$ cat src/rtl/mult_arb_pkg.sv
// Shared types and helpers for the multiplier-sharing arbiter.
package mult_arb_pkg;

    typedef enum logic [1:0] {
        IDLE  = 2'd0,
        ISSUE = 2'd1,
        WAIT  = 2'd2,
        RESP  = 2'd3
    } arb_state_e;

    localparam int unsigned TMO_CNT_W = 8;

    // Width needed to encode n requester ids; never less than one bit.
    function automatic int unsigned id_width(input int unsigned n);
        int unsigned w;
        w = 1;
        while ((32'd1 << w) < n) begin
            w = w + 1;
        end
        return w;
    endfunction

endpackage

$ cat src/rtl/rr_arbiter.sv
// Combinational round-robin picker: first requester at or after ptr+1 wins.
module rr_arbiter
    import mult_arb_pkg::*;
#(
    parameter int unsigned NREQ = 2,
    parameter int unsigned ID_W = id_width(NREQ)
) (
    input  logic [NREQ-1:0] req_i,
    input  logic [ID_W-1:0] ptr_i,
    input  logic            en_i,
    output logic [NREQ-1:0] gnt_o,
    output logic [ID_W-1:0] idx_o,
    output logic            any_o
);

    logic            hit_c;
    logic [ID_W-1:0] cand_c;

    always_comb begin
        gnt_o  = '0;
        idx_o  = '0;
        hit_c  = 1'b0;
        cand_c = '0;
        for (int unsigned k = 1; k <= NREQ; k++) begin
            cand_c = ID_W'((32'(ptr_i) + k) % NREQ);
            if (en_i && !hit_c && req_i[cand_c]) begin
                hit_c         = 1'b1;
                gnt_o[cand_c] = 1'b1;
                idx_o         = cand_c;
            end
        end
    end

    assign any_o = hit_c;

endmodule

$ cat src/rtl/mult_arbiter.sv
// Shares one sequential multiplier between NREQ requesters with round-robin grant.
// Optional WAIT timeout (resp_err) enabled by defining MULT_ARB_TIMEOUT_EN.
module mult_arbiter
    import mult_arb_pkg::*;
#(
    parameter int unsigned WIDTH   = 4,
    parameter int unsigned NREQ    = 2,
    parameter int unsigned ID_W    = id_width(NREQ),
    parameter int unsigned TIMEOUT = 2 * WIDTH + 4
) (
    input  logic                  clk,
    input  logic                  reset,
    input  logic [NREQ-1:0]       req_valid,
    input  logic [NREQ*WIDTH-1:0] req_a,
    input  logic [NREQ*WIDTH-1:0] req_b,
    input  logic [NREQ-1:0]       req_signed,
    output logic [NREQ-1:0]       req_ack,
    output logic                  resp_valid,
    output logic [ID_W-1:0]       resp_id,
    output logic [2*WIDTH-1:0]    resp_product,
    output logic                  resp_err,
    output logic                  busy,
    output logic                  mult_start,
    output logic                  mult_signed,
    output logic [WIDTH-1:0]      mult_src_a,
    output logic [WIDTH-1:0]      mult_src_b,
    input  logic                  mult_ready,
    input  logic                  mult_done,
    input  logic [2*WIDTH-1:0]    mult_product
);

    localparam int unsigned PW = 2 * WIDTH;

    arb_state_e      state_q, state_d;
    logic [ID_W-1:0] ptr_q, ptr_d;
    logic [ID_W-1:0] id_q, id_d;
    logic [WIDTH-1:0] a_q, a_d;
    logic [WIDTH-1:0] b_q, b_d;
    logic            sgn_q, sgn_d;
    logic [PW-1:0]   prod_q, prod_d;
    logic            start_q, resp_valid_q, busy_q;

    logic            arb_en_c;
    logic [NREQ-1:0] gnt_c;
    logic [ID_W-1:0] gnt_idx_c;
    logic            gnt_any_c;
    logic [WIDTH-1:0] sel_a_c, sel_b_c;
    logic            sel_s_c;
    logic            tmo_hit_c;

    // Grants only from IDLE with a ready multiplier; reset masks the ack.
    assign arb_en_c = (state_q == IDLE) && mult_ready && !reset;

    rr_arbiter #(
        .NREQ (NREQ),
        .ID_W (ID_W)
    ) u_rr (
        .req_i (req_valid),
        .ptr_i (ptr_q),
        .en_i  (arb_en_c),
        .gnt_o (gnt_c),
        .idx_o (gnt_idx_c),
        .any_o (gnt_any_c)
    );

    // One-hot operand mux of the granted requester.
    always_comb begin
        sel_a_c = '0;
        sel_b_c = '0;
        sel_s_c = 1'b0;
        for (int unsigned i = 0; i < NREQ; i++) begin
            if (gnt_c[i]) begin
                sel_a_c = req_a[i*WIDTH +: WIDTH];
                sel_b_c = req_b[i*WIDTH +: WIDTH];
                sel_s_c = req_signed[i];
            end
        end
    end

`ifdef MULT_ARB_TIMEOUT_EN
    localparam logic [TMO_CNT_W-1:0] TMO_LAST = TMO_CNT_W'(TIMEOUT - 1);

    logic [TMO_CNT_W-1:0] tmo_q, tmo_d;
    logic                 err_q, err_d;

    assign tmo_hit_c = (state_q == WAIT) && !mult_done && (tmo_q == TMO_LAST);

    // Counts WAIT cycles; cleared in ISSUE so it starts at zero on WAIT entry.
    always_comb begin
        tmo_d = tmo_q;
        err_d = err_q;
        if (state_q == ISSUE) begin
            tmo_d = '0;
        end else if (state_q == WAIT) begin
            if (mult_done) begin
                err_d = 1'b0;
            end else if (tmo_hit_c) begin
                err_d = 1'b1;
            end else begin
                tmo_d = tmo_q + TMO_CNT_W'(1);
            end
        end
    end

    always_ff @(posedge clk or posedge reset) begin
        if (reset) begin
            tmo_q <= '0;
            err_q <= 1'b0;
        end else begin
            tmo_q <= tmo_d;
            err_q <= err_d;
        end
    end

    assign resp_err = err_q;
`else
    logic [31:0] unused_timeout;

    assign unused_timeout = 32'(TIMEOUT);
    assign tmo_hit_c      = 1'b0;
    assign resp_err       = 1'b0;
`endif

    always_comb begin
        state_d = state_q;
        ptr_d   = ptr_q;
        id_d    = id_q;
        a_d     = a_q;
        b_d     = b_q;
        sgn_d   = sgn_q;
        prod_d  = prod_q;
        case (state_q)
            IDLE: begin
                if (gnt_any_c) begin
                    ptr_d   = gnt_idx_c;
                    id_d    = gnt_idx_c;
                    a_d     = sel_a_c;
                    b_d     = sel_b_c;
                    sgn_d   = sel_s_c;
                    state_d = ISSUE;
                end
            end
            ISSUE: state_d = WAIT;
            WAIT: begin
                // done here is fresh: the multiplier consumed start at the ISSUE edge.
                if (mult_done) begin
                    prod_d  = mult_product;
                    state_d = RESP;
                end else if (tmo_hit_c) begin
                    prod_d  = '0;
                    state_d = RESP;
                end
            end
            RESP:    state_d = IDLE;
            default: state_d = IDLE;
        endcase
    end

    always_ff @(posedge clk or posedge reset) begin
        if (reset) begin
            state_q      <= IDLE;
            ptr_q        <= ID_W'(NREQ - 1);
            id_q         <= '0;
            a_q          <= '0;
            b_q          <= '0;
            sgn_q        <= 1'b0;
            prod_q       <= '0;
            start_q      <= 1'b0;
            resp_valid_q <= 1'b0;
            busy_q       <= 1'b0;
        end else begin
            state_q      <= state_d;
            ptr_q        <= ptr_d;
            id_q         <= id_d;
            a_q          <= a_d;
            b_q          <= b_d;
            sgn_q        <= sgn_d;
            prod_q       <= prod_d;
            start_q      <= (state_d == ISSUE);
            resp_valid_q <= (state_d == RESP);
            busy_q       <= (state_d != IDLE);
        end
    end

    assign req_ack      = gnt_c;
    assign resp_valid   = resp_valid_q;
    assign resp_id      = id_q;
    assign resp_product = prod_q;
    assign busy         = busy_q;
    assign mult_start   = start_q;
    assign mult_signed  = sgn_q;
    assign mult_src_a   = a_q;
    assign mult_src_b   = b_q;

endmodule

$ cat config.mk
export PLATFORM = asap7
export DESIGN_NAME = mult_arbiter
export DESIGN_NICKNAME = d
export VERILOG_FILES = /design/src/rtl/mult_arb_pkg.sv /design/src/rtl/rr_arbiter.sv /design/src/rtl/mult_arbiter.sv
export SDC_FILE = /design/constraint.sdc
export NUM_CORES = 1
export LEC_CHECK = 0
export BUFFER_PORTS_ARGS = -buffer_cell BUFx2_ASAP7_75t_R
export CAP_MARGIN = 5
export CORE_UTILIZATION = 45
export CORNER = WC
export CTS_CLUSTER_DIAMETER = 50
export DETAILED_ROUTE_END_ITERATION = 6
export PLACE_DENSITY = 0.77
export SYNTH_ARGS = -nofsm -noshare
export SYNTH_HDL_FRONTEND = slang
export SYNTH_SLANG_ARGS = --single-unit
$ cat constraint.sdc
# times in ps, capacitances in fF
create_clock -name clk -period 800 [get_ports clk]
set_input_delay 80 -clock clk [delete_from_list [all_inputs] [get_ports clk]]
set_output_delay 80 -clock clk [all_outputs]
set_load 2 [all_outputs]
After elaboration in Yosys (flattened, before gate mapping)
Index checks and enable logic that the tools add are counted.
{ "op_classes": {"magnitude_cmp": 4, "eq_ne": 5, "mux": 24, "reduce_logical": 13, "n_addsub": 2, "n_bitwise": 1} }
{ "ops": {"columns": ["op", "n"], "rows": [
  ["$mux 4", 4],
  ["$mux 1", 12],
  ["$mux 2", 4],
  ["$mux 8", 1],
  ["$pmux 2 s4", 1],
  ["$logic_and 1x1->1", 7],
  ["$eq 2x2->1 const B", 3],
  ["$eq 2x1->1 const B", 2],
  ["$lt 1x2->1 const B", 2],
  ["$reduce_and 2->1", 2],
  ["$add 1x1->1 const B", 2],
  ["$demux 1 s1", 2],
  ["$ge 1x1->1 const B", 2],
  ["$logic_not 1->1", 2],
  ["$logic_not 2->1", 1],
  ["$or 2x2->2", 1],
  ["$reduce_bool 2->1", 1]
]} }
{ "totals": {"ff_bits": 24, "word_cells": 59} }

Depth between registers and ports, before layout
Gate-level depths: netlist (run 1).
{ "depth": {"depth_word": 12, "depth_mapped": 5, "mapped_depth_nobuf": 5} }

By module
From an unflattened synthesis (run 1), not the netlist that was laid out.
{ "unflattened": {"cells_unflattened": 136, "area_unflattened_um2": 18.779} }
{ "modules_own_cells": {"columns": ["mod", "area_per_inst_um2", "instances", "cells_each"], "rows": [
  ["mult_arbiter", 18.123, 1, 129],
  ["rr_arbiter", 0.656, 1, 7]
]} }

Worst setup path after synthesis (run 1)
No wires, ideal clock.
{ "synth_path": {"kind": "input to output", "startpoint": "in reset", "endpoint": "out req_ack[1]", "t_arrival_ps": 288.4, "setup_slack_ps": 431.6, "n_path_buf": 2, "cell_stages": 5, "cell_sequence": "INVx4 > AND4x2 > OA211x2 > BUFx6f > BUFx2"} }
{ "synth_via": {"elab_chain_len": 8} }
{ "synth_rtl": {"columns": ["item", "line_no", "rtl"], "rows": [
  ["start: declaration", "mult_arbiter.sv:12", "input logic reset,"],
  ["$logic_not 1->1 (no source line) *", null, null],
  ["$logic_and 1x1->1 *", "mult_arbiter.sv:52", "assign arb_en_c = (state_q == IDLE) && mult_ready && !reset;"],
  ["$logic_and 1x1->1", "rr_arbiter.sv:26", "if (en_i && !hit_c && req_i[cand_c]) begin"],
  ["$mux 1", "rr_arbiter.sv:26", null],
  ["$logic_not 1->1", "rr_arbiter.sv:26", null],
  ["$logic_and 1x1->1 (2 in a row)", "rr_arbiter.sv:26", null],
  ["$mux 2 *", "rr_arbiter.sv:26", null],
  ["end: declaration", "mult_arbiter.sv:17", "output logic [NREQ-1:0] req_ack,"]
]} }
Every way passes the cells marked *; elsewhere a longest branch is shown, timed or not.

Worst setup path in the final report (run 1)
{ "layout_path": {"startpoint": "reg state_q[0]", "endpoint": "out req_ack[0]"} }
{ "layout_via": {"elab_chain_len": 9} }
{ "layout_rtl": {"columns": ["item", "line_no", "rtl"], "rows": [
  ["start: declaration", "mult_arbiter.sv:34", "arb_state_e state_q, state_d;"],
  ["start signal: assignment", "mult_arbiter.sv:172", "state_q <= state_d;"],
  ["$logic_not 2->1 *", "mult_arbiter.sv:52", null],
  ["$logic_and 1x1->1 * (2 in a row)", "mult_arbiter.sv:52", null],
  ["$logic_and 1x1->1", "rr_arbiter.sv:26", null],
  ["$mux 1", "rr_arbiter.sv:26", null],
  ["$logic_not 1->1", "rr_arbiter.sv:26", null],
  ["$logic_and 1x1->1 (2 in a row)", "rr_arbiter.sv:26", null],
  ["$mux 2 *", "rr_arbiter.sv:26", null]
]} }
Marks and branches as above.

==> impl_metrics.json, run 1 <==
{
  "status": "finished, final reports clean",
  "drcViolationCount": 0,
  "gp_congestion": 0.523,
  "overflow": 0,
  "synthArstFlopShare_pct": 100,
  "synthFlopType": "DFFASRHQNx1",
  "drtIter0Drc": 33,
  "die_h_um": 7.90,
  "setup_viol": 0,
  "r2r_setup_slack_ps": 454,
  "postLayoutSetupSlackWorst_ps": 337,
  "critPathRequiredTime_ps": 720,
  "root_buffer": "BUFx2",
  "num_vias": 1154,
  "fmax_mhz": 2160,
  "path_max_fanout": 9,
  "cpMaxStageDelayCell": "DFFASRHQNx1",
  "p_leak_nw": 188,
  "first_pass_iters": 2,
  "synthTopCellsByCount": "INVx1, DFFASRHQNx1, OR2x2, AO222x2, OA21x2",
  "timing.slew.headroom_pct": 55.1,
  "cts_tree": "built",
  "synth_seq_area_share_pct": 58.2,
  "rsz0062_at_grt": "false",
  "dieArea_um2": 62.3,
  "synth.most_common_cell": "INVx1",
  "cts.sinks": 24,
  "nNetsFinal": 209,
  "first_global_vias": 1143,
  "viasPerCell": 5.29,
  "worstSetupEndpointType": "primary output",
  "coreArea_um2": 33.1,
  "internal_power_uw": 83.5,
  "cts_buffers": 3,
  "start_util_pct": 47.3,
  "finalCritPeriodShare_pct": 57.9,
  "crit_family": "simple AND/OR/NAND/NOR gates",
  "post_cts_resized": 0,
  "worstPathCellList": "AND4x2 -> AND3x1 -> BUFx2",
  "yosysTopAreaCell": "DFFASRHQNx1",
  "path_class": "flip-flop to primary output",
  "synth_area_leaders": "DFFASRHQNx1, AO222x2, INVx1",
  "routed_wl_um": 305,
  "area_growth_pct": 38.1,
  "antenna_cells": 0,
  "min_period_ps": 463,
  "syn_area_per_cell_um2": 0.155,
  "hp-class": "input pin to asynchronous set/reset pin",
  "synth_seq_cells": 24,
  "p_seq_share_pct": 42.4,
  "drive_gt1_share_pct": 50.6,
  "clk_pin_slew_worst_paths_ps": 58,
  "portBuffers": 54,
  "powerDensity_nw_per_um2": 5720,
  "syn_inst": 101,
  "hold_viol_final": 0,
  "grt_max_degree": 26,
  "vdd.ir_drop.worst_uv": 3600,
  "drv_cap": 0,
  "clockBufferDepth": 2,
  "ys_types": 22,
  "ff2ff_path_depth": 3,
  "grt_usage_pct": 6.39,
  "critPathArrivalTime_ps": 383,
  "grt_pass1_wl_um": 503,
  "p_sw_uw": 39.9,
  "drtAntennaViolNets": 0,
  "start_kind": "flip-flop",
  "synth_area_um2": 15.6,
  "p_sw_share_pct": 32.3,
  "synth_top_area_share_pct": 58.2,
  "maxSlewViolCount": 0,
  "clock_latency_ps": 71,
  "dieWidth_um": 7.90,
  "rows": 21,
  "r2r_start": "state_q[0]$_DFF_PP0_",
  "tns_ps": 0,
  "post-place-ws_ps": 366,
  "power.share.clock_pct": 11.3,
  "p_comb_share_pct": 46.3,
  "rr_endpoint": "mult_src_a[0]$_DFFE_PP0P_",
  "skew_ps": 7.10,
  "io_pins": 56,
  "worstMarginPinSlew_ps": 144,
  "routedWlPerCell_um": 1.40,
  "hold_buffers": 0,
  "yosysWarningCount": 1,
  "max_stage_delay_ps": 112,
  "cts_setup_buffers": 0,
  "path_buf_inv": 1,
  "hpwl_um": 248,
  "htree_levels": 1
}
sequential cells by signal (all words and copies together) (netlist names):
register	flops
resp_id	1
busy	1
resp_valid	1
mult_src_b	4
mult_src_a	4
state_q	2
mult_start	1
ptr_q	1
mult_signed	1
resp_product	8
worst max-delay path by stage:
stage | start | to | slack, ps | cells after the start
after global routing | state_q[0]$_DFF_PP0_ | req_ack[0] | 321 | 3
after detailed placement | reset | req_ack[0] | 366 | 5
final | state_q[0]$_DFF_PP0_ | req_ack[0] | 337 | 3
after CTS | state_q[0]$_DFF_PP0_ | req_ack[0] | 335 | 3
after global placement | reset | req_ack[0] | 373 | 5
after floorplan | reset | req_ack[1] | 432 | 5
layer usage:
metal | routed length [um] | GRT usage [%] | share of wire (%)
M2 | 98 | 13.2 | 32
M3 | 127 | 11.5 | 42
M4 | 61 | 4.89 | 20
M5 | 18 | 2.43 | 5.9
M6 | 0 | 0 | 0
M7 | 0 | 0 | 0
layout make-up:
cell class,count,area [um^2]
Sequential cell,24,9.10
Tap cell,42,1.22
Tie cell,25,1.09
Inverter,30,1.37
Clock buffer,4,0.394
Fill cell,184,11.5
Timing Repair Buffer,54,3.94
Multi-Input combinational cell,39,4.49
power groups by stage:
stage	Sequential, mW	Combinational (mW)	Clock [mW]
2_1_floorplan	0.0526	0.0402	0
3_5_place_dp	0.0532	0.0575	0
6_report	0.0524	0.0572	0.0140
5_1_grt	0.0531	0.0601	0.0150
4_1_cts	0.0525	0.0577	0.0143
3_3_place_gp	0.0532	0.0568	0
cell families (layout without fill, tap and decap cells):
| group | after synthesis | count (layout) | synth area share (%) |
|---|---|---|---|
| buffers and inverters | 36 | 88 | 12.6 |
| flip-flops | 24 | 24 | 58.2 |
| AO/OA/AOI/OAI | 23 | 23 | 19.1 |
| AND/OR/NAND/NOR | 15 | 15 | 8.57 |
| other | 2 | 25 | 0.559 |
| XOR/XNOR | 1 | 1 | 1.03 |
cell usage in the layout (no fill, tap or decap):
master and count:
AND3x1 1, AOI21x1 1, INVx4 1, OAI21x1 1
AO222x2 8, OR2x2 9, TIELOx1 1, AND4x2 1
INVx2 1, NAND2x1 3, INVx1 28, OA211x2 2
OR3x1 1, XOR2x2 1, OA21x2 8, DFFASRHQNx1 24
AO22x1 1, AO21x1 2, TIEHIx1 24, BUFx2 57
BUFx8 1
per-stage QoR:
step | cell area [um^2] | util [%] | hold slack [ps] | power (mW) | instances
after floorplan | 16.7 | - | 71.3 | 0.0928 | 124
after global placement | 21.2 | 64.2 | 85.3 | 0.110 | 214
after detailed placement | 21.2 | 64.2 | 83.7 | 0.111 | 214
after CTS | 21.6 | 65.3 | 15.9 | 0.124 | 218
after global routing | 21.6 | 65.3 | 13.3 | 0.128 | 218
final | 21.6 | 65.3 | 16.6 | 0.124 | 218
Note: power is estimated with default switching activity, not from simulation.
==> inputs of run 2 (changes only) <==
Clock period 800 ps to 480 ps, I/O delays scaled along.
==> run 2 against run 1 <==
Net effect:
- register-to-register slack worse by 320 ps
- first-iteration DRC count decreased by 12%
- clock skew fell by 0.58 ps
- combinational power is 66% higher
- routed wire length stayed put
- highest routed layer unchanged
- flip-flop and latch count did not move
- clock-buffer cell count down 1
- via count is essentially flat
- sequential power is 66% higher
- die area stayed put
- core utilization decreased by 0.31 points
- critical path type unchanged
- critical path depth unchanged
==> impl_metrics.json, run 2 (synthesis gave the netlist of run 1 again) <==
{
  "hold_buffers": 1,
  "path_max_fanout": 9,
  "drive_gt1_share_pct": 50.6,
  "vdd.ir_drop.worst_uv": 6020,
  "p_leak_nw": 186,
  "status": "finished, final reports clean",
  "place_area_um2": 21.2,
  "setup_viol": 0,
  "timing.slew.headroom_pct": 54.2,
  "powerDensity_nw_per_um2": 9280,
  "p_comb_share_pct": 47.6,
  "cts_setup_buffers": 0,
  "overflow": 0,
  "gp_congestion": 0.510,
  "routed_wl_um": 305,
  "worstSetupEndpointType": "primary output",
  "fmax_mhz": 2320,
  "drtAntennaViolNets": 0,
  "p_sw_share_pct": 32.9,
  "drv_cap": 0,
  "critPathRequiredTime_ps": 432,
  "p_seq_share_pct": 43.7,
  "critPathArrivalTime_ps": 382,
  "grt_pass1_wl_um": 506,
  "drcViolationCount": 0,
  "skew_ps": 6.52,
  "first_pass_iters": 3,
  "cts_buffers": 3,
  "worstMarginPinSlew_ps": 147,
  "htree_levels": 1,
  "cpMaxStageDelayCell": "DFFASRHQNx1",
  "min_period_ps": 430,
  "maxSlewViolCount": 0,
  "grt_max_degree": 26,
  "routedWlPerCell_um": 1.40,
  "largest_register_ffs": 8,
  "cts.sinks": 24,
  "nNetsFinal": 210,
  "coreArea_um2": 33.1,
  "nFillCells": 183,
  "hp-class": "input pin to flip-flop",
  "p_sw_uw": 65.7,
  "clockBufferDepth": 2,
  "area_growth_pct": 37.5,
  "portBuffers": 54,
  "path_class": "flip-flop to primary output",
  "clock_latency_ps": 69,
  "finalCritPeriodShare_pct": 89.6,
  "root_buffer": "BUFx2",
  "viasPerCell": 5.29,
  "die_h_um": 7.90,
  "final_common_cell": "BUFx2",
  "hold_viol_final": 0,
  "multi_input_area_um2": 4.49,
  "start_util_pct": 47.3,
  "io_pins": 56,
  "final_area_um2": 21.5,
  "rows": 21,
  "dieWidth_um": 7.90,
  "hpwl_um": 252,
  "clk_pin_slew_worst_paths_ps": 55,
  "layout.area.seq_um2": 9.10,
  "max_stage_delay_ps": 111,
  "start_kind": "flip-flop",
  "post-route-util_pct": 65.0,
  "drtIter0Drc": 29,
  "post_cts_resized": 0,
  "num_vias": 1153,
  "rsz0062_at_grt": "false",
  "cts_tree": "built",
  "layout_common_cells": "BUFx2, INVx1, DFFASRHQNx1, TIEHIx1, OR2x2",
  "power.share.clock_pct": 8.7,
  "dieArea_um2": 62.3,
  "worstPathCellList": "AND4x2 -> AND3x1 -> BUFx2",
  "antenna_cells": 0,
  "tns_ps": 0,
  "grt_usage_pct": 6.52,
  "first_global_vias": 1181,
  "internal_power_uw": 134
}
## run 2: path summary, 6_finish.rpt
| kind | from | endpoint | slack [ps] | depth (start not counted) |
|---|---|---|---|---|
| setup / recovery | state_q[0]$_DFF_PP0_ | req_ack[0] | 50 | 3 |
| hold / removal | req_b[4] | mult_src_b[0]$_DFFE_PP0P_ | 8 | 2 |
| setup reg to reg | state_q[0]$_DFF_PP0_ | mult_src_a[3]$_DFFE_PP0P_ | 136 | 3 |
| hold reg to reg | mult_src_a[2]$_DFFE_PP0P_ | mult_src_a[2]$_DFFE_PP0P_ | 84 | 1 |
| max in group asynchronous | reset | ptr_q$_DFFE_PP1P_ | 407 | 3 |
| min in group asynchronous | reset | resp_product[1]$_DFFE_PP0P_ | 13 | 3 |
## run 2: worst max-delay path: cells and delay by family, from the launching register on
family                 cells  cell delay (ps)
buffers and inverters      1               52
DFF                        1              111
and+or+nand+nor            2              148
## run 2: layout make-up
cell class / count / area share [%]
tie cells: 25 / 5.08
repair buffers: 55 / 18.6
multi-input cells: 39 / 20.9
inverters: 30 / 6.37
well taps: 42 / 5.69
clock buffers: 3 / 1.02
flip-flops and latches: 24 / 42.3
## run 2: power groups by stage
stage | sequential (mW) | combinational, mW | clock [mW]
floorplan | 0.0877 | 0.0669 | 0
global placement | 0.0886 | 0.0944 | 0
detailed placement | 0.0889 | 0.0958 | 0
CTS | 0.0873 | 0.0963 | 0.0177
global route | 0.0882 | 0.101 | 0.0189
finish | 0.0872 | 0.0951 | 0.0173
## run 2: routing by layer
layer	wire, um	global-route usage (%)	vias up	part of all wire (%)
M7	0	0	-	0
M6	0	0	0	0
M5	12	2.07	0	3.9
M4	57	5.37	21	19
M3	139	12.3	85	46
M2	94	12.7	603	31
M1	-	-	444	-
## run 2: through the flow
stage | worst slack, ps | hold WS [ps] | power, mW | cells
finish | 49.8 | 7.79 | 0.200 | 218
CTS | 51.7 | 6.52 | 0.201 | 218
detailed placement | 112 | 76.6 | 0.185 | 214
global placement | 115 | 75.7 | 0.183 | 214
global route | 40.0 | 1.99 | 0.208 | 218
floorplan | 167 | 39.3 | 0.155 | 124
==> inputs of run 3 (changes only) <==
Settings changed: ABC_AREA set to 1, CTS_BUF_LIST set to BUFx8_ASAP7_75t_R BUFx16f_ASAP7_75t_R, PLACE_DENSITY 0.77 to 0.73.
==> run 3 against run 2 <==
Net effect:
- flip-flop and latch count unchanged
- non-clock buffer count rose by 2
- routed wire length grew 21%
==> impl_metrics.json, run 3 <==
{
  "htree_levels": 1,
  "p_comb_share_pct": 50.2,
  "num_vias": 1364,
  "worstMarginPinSlew_ps": 227,
  "nNetsFinal": 244,
  "area_growth_pct": 26.2,
  "hold_viol_final": 0,
  "cts_setup_buffers": 0,
  "path_max_fanout": 12,
  "dieWidth_um": 8.98,
  "critPathRequiredTime_ps": 432,
  "hold_path_startpoint": "mult_product[6]",
  "post_cts_resized": 0,
  "internal_power_uw": 149,
  "cts.sinks": 24,
  "grt_usage_pct": 6.26,
  "routed_wl_um": 369,
  "start_util_pct": 46.9,
  "maxSlewViolCount": 0,
  "final_common_cell": "BUFx2",
  "hpwl_um": 297,
  "root_buffer": "BUFx8",
  "tns_ps": 0,
  "min_to": "resp_product[6]$_DFFE_PP0P_",
  "synth_seq_cells": 24,
  "synthFlopType": "DFFASRHQNx1",
  "finalCritPeriodShare_pct": 88.0,
  "routedWlPerCell_um": 1.41,
  "grt_pass1_wl_um": 627,
  "syn_inst": 135,
  "grt_max_degree": 25,
  "worstSetupEndpointType": "primary output",
  "m4_length_um": 34,
  "drtAntennaViolNets": 0,
  "skew_ps": 2.87,
  "rr_endpoint": "mult_src_b[1]$_DFFE_PP0P_",
  "gp_congestion": 0.518,
  "hold_depth": 2,
  "yosysWarningCount": 1,
  "die_h_um": 8.98,
  "dieArea_um2": 80.6,
  "path_class": "flip-flop to primary output",
  "grt_use_m2_pct": 12.2,
  "r2r_setup_slack_ps": 91,
  "layout_common_cells": "BUFx2, INVx1, DFFASRHQNx1, TIEHIx1, NAND3x1",
  "synth_area_leaders": "DFFASRHQNx1, NAND3x1, NAND3x2",
  "timing.slew.headroom_pct": 29.1,
  "m3_usage_pct": 12.1,
  "synthTopCellsByCount": "INVx1, DFFASRHQNx1, NAND3x1, NOR2x1, AO21x1",
  "r2r_start": "state_q[0]$_DFF_PP0_",
  "power.share.clock_pct": 13.4,
  "fmax_mhz": 2370,
  "vdd.ir_drop.worst_uv": 1850,
  "start_kind": "flip-flop",
  "synth_seq_area_share_pct": 41.5,
  "clock_latency_ps": 65,
  "p_seq_share_pct": 36.4,
  "rows": 25,
  "drive_gt1_share_pct": 39.8,
  "synth_area_um2": 21.9,
  "synthArstFlopShare_pct": 100,
  "syn_area_per_cell_um2": 0.162,
  "drcViolationCount": 0,
  "largest_register_ffs": 8,
  "io_pins": 56,
  "p_leak_nw": 226,
  "p_sw_uw": 91.1,
  "drv_cap": 0,
  "hold_buffers": 0,
  "powerDensity_nw_per_um2": 8700,
  "drtIter0Drc": 3,
  "viasPerCell": 5.23,
  "p_sw_share_pct": 37.9,
  "place_area_um2": 27.0,
  "setup_viol": 0,
  "clockBufferDepth": 2,
  "final_area_um2": 27.6,
  "coreArea_um2": 46.7,
  "first_pass_iters": 2,
  "status": "finished, final reports clean",
  "clk_pin_slew_worst_paths_ps": 25,
  "hp-class": "input pin to flip-flop",
  "dr_wl_m3_um": 168,
  "cts_buffers": 3,
  "first_global_vias": 1434,
  "use_m4_pct": 2.10,
  "ff2ff_path_depth": 5,
  "post-place-ws_ps": 93.2,
  "synth.most_common_cell": "INVx1",
  "antenna_cells": 0,
  "rsz0062_at_grt": "false",
  "yosysTopAreaCell": "DFFASRHQNx1",
  "gr-max-usage-layer": "M2",
  "min_period_ps": 422,
  "synth_top_area_share_pct": 41.5,
  "dp.cells": 257,
  "cts_tree": "built",
  "portBuffers": 54,
  "critPathArrivalTime_ps": 374,
  "wl_m2_um": 120,
  "ys_types": 22,
  "postLayoutSetupSlackWorst_ps": 57.5,
  "overflow": 0,
  "stdcell_count": 261
}
run 3: worst max path at each step:
stage / startpoint / to / slack [ps] / cells past startpoint
floorplan: state_q[0]$_DFF_PP0_ / mult_src_a[0]$_DFFE_PP0P_ / 168 / 4
global placement: state_q[1]$_DFF_PP0_ / mult_src_a[1]$_DFFE_PP0P_ / 100 / 5
detailed placement: state_q[0]$_DFF_PP0_ / mult_src_b[1]$_DFFE_PP0P_ / 93 / 5
CTS: state_q[1]$_DFF_PP0_ / req_ack[1] / 55 / 5
global route: state_q[1]$_DFF_PP0_ / req_ack[1] / 47 / 5
finish: state_q[1]$_DFF_PP0_ / req_ack[0] / 58 / 4
run 3: cells by family (layout without fill, tap and decap cells):
family	after synthesis	count (layout)	synth area share, %
xor+xnor	1	1	0.732
compound gates	23	23	10.9
buf+inv	38	91	13.2
flops	24	24	41.5
simple gates	47	47	33.2
other cells	2	25	0.399
run 3: metal layers:
metal  up-vias  part of all wire (%)
M7           -                     0
M6           0                     0
M5           2                    12
M4          44                   9.2
M3          92                    46
M2         694                    33
M1         532                     -
run 3: power by group through the flow:
stage	sequential [mW]	combinational, mW	clock [mW]
2_1_floorplan	0.0874	0.0999	0
3_3_place_gp	0.0885	0.121	0
3_5_place_dp	0.0887	0.122	0
4_1_cts	0.0877	0.122	0.0331
5_1_grt	0.0890	0.128	0.0346
6_report	0.0876	0.121	0.0322
run 3: area by class of cell:
type / count / area, um^2
clock buffer: 3 / 0.525
clock inverter: 1 / 0.0729
fill: 254 / 19.0
timing repair buffer: 57 / 4.17
inverter: 30 / 1.40
multi-input combinational: 71 / 9.83
tie: 25 / 1.09
sequential: 24 / 9.10
tap: 50 / 1.46
run 3: per-stage QoR:
| step | hold WS [ps] | util (%) | power, mW |
|---|---|---|---|
| floorplan | 40.3 | - | 0.187 |
| global placement | 84.3 | 58.0 | 0.209 |
| detailed placement | 84.6 | 58.0 | 0.210 |
| CTS | 11.0 | 59.3 | 0.243 |
| global route | 10.4 | 59.3 | 0.251 |
| finish | 12.1 | 59.3 | 0.240 |
run 3: worst max-delay path, cell delays in order (launching register included):
cell and delay, ps:
DFFASRHQNx1 112, NAND2x1 43, NOR2x2 65, AND2x2 53
BUFx2 34
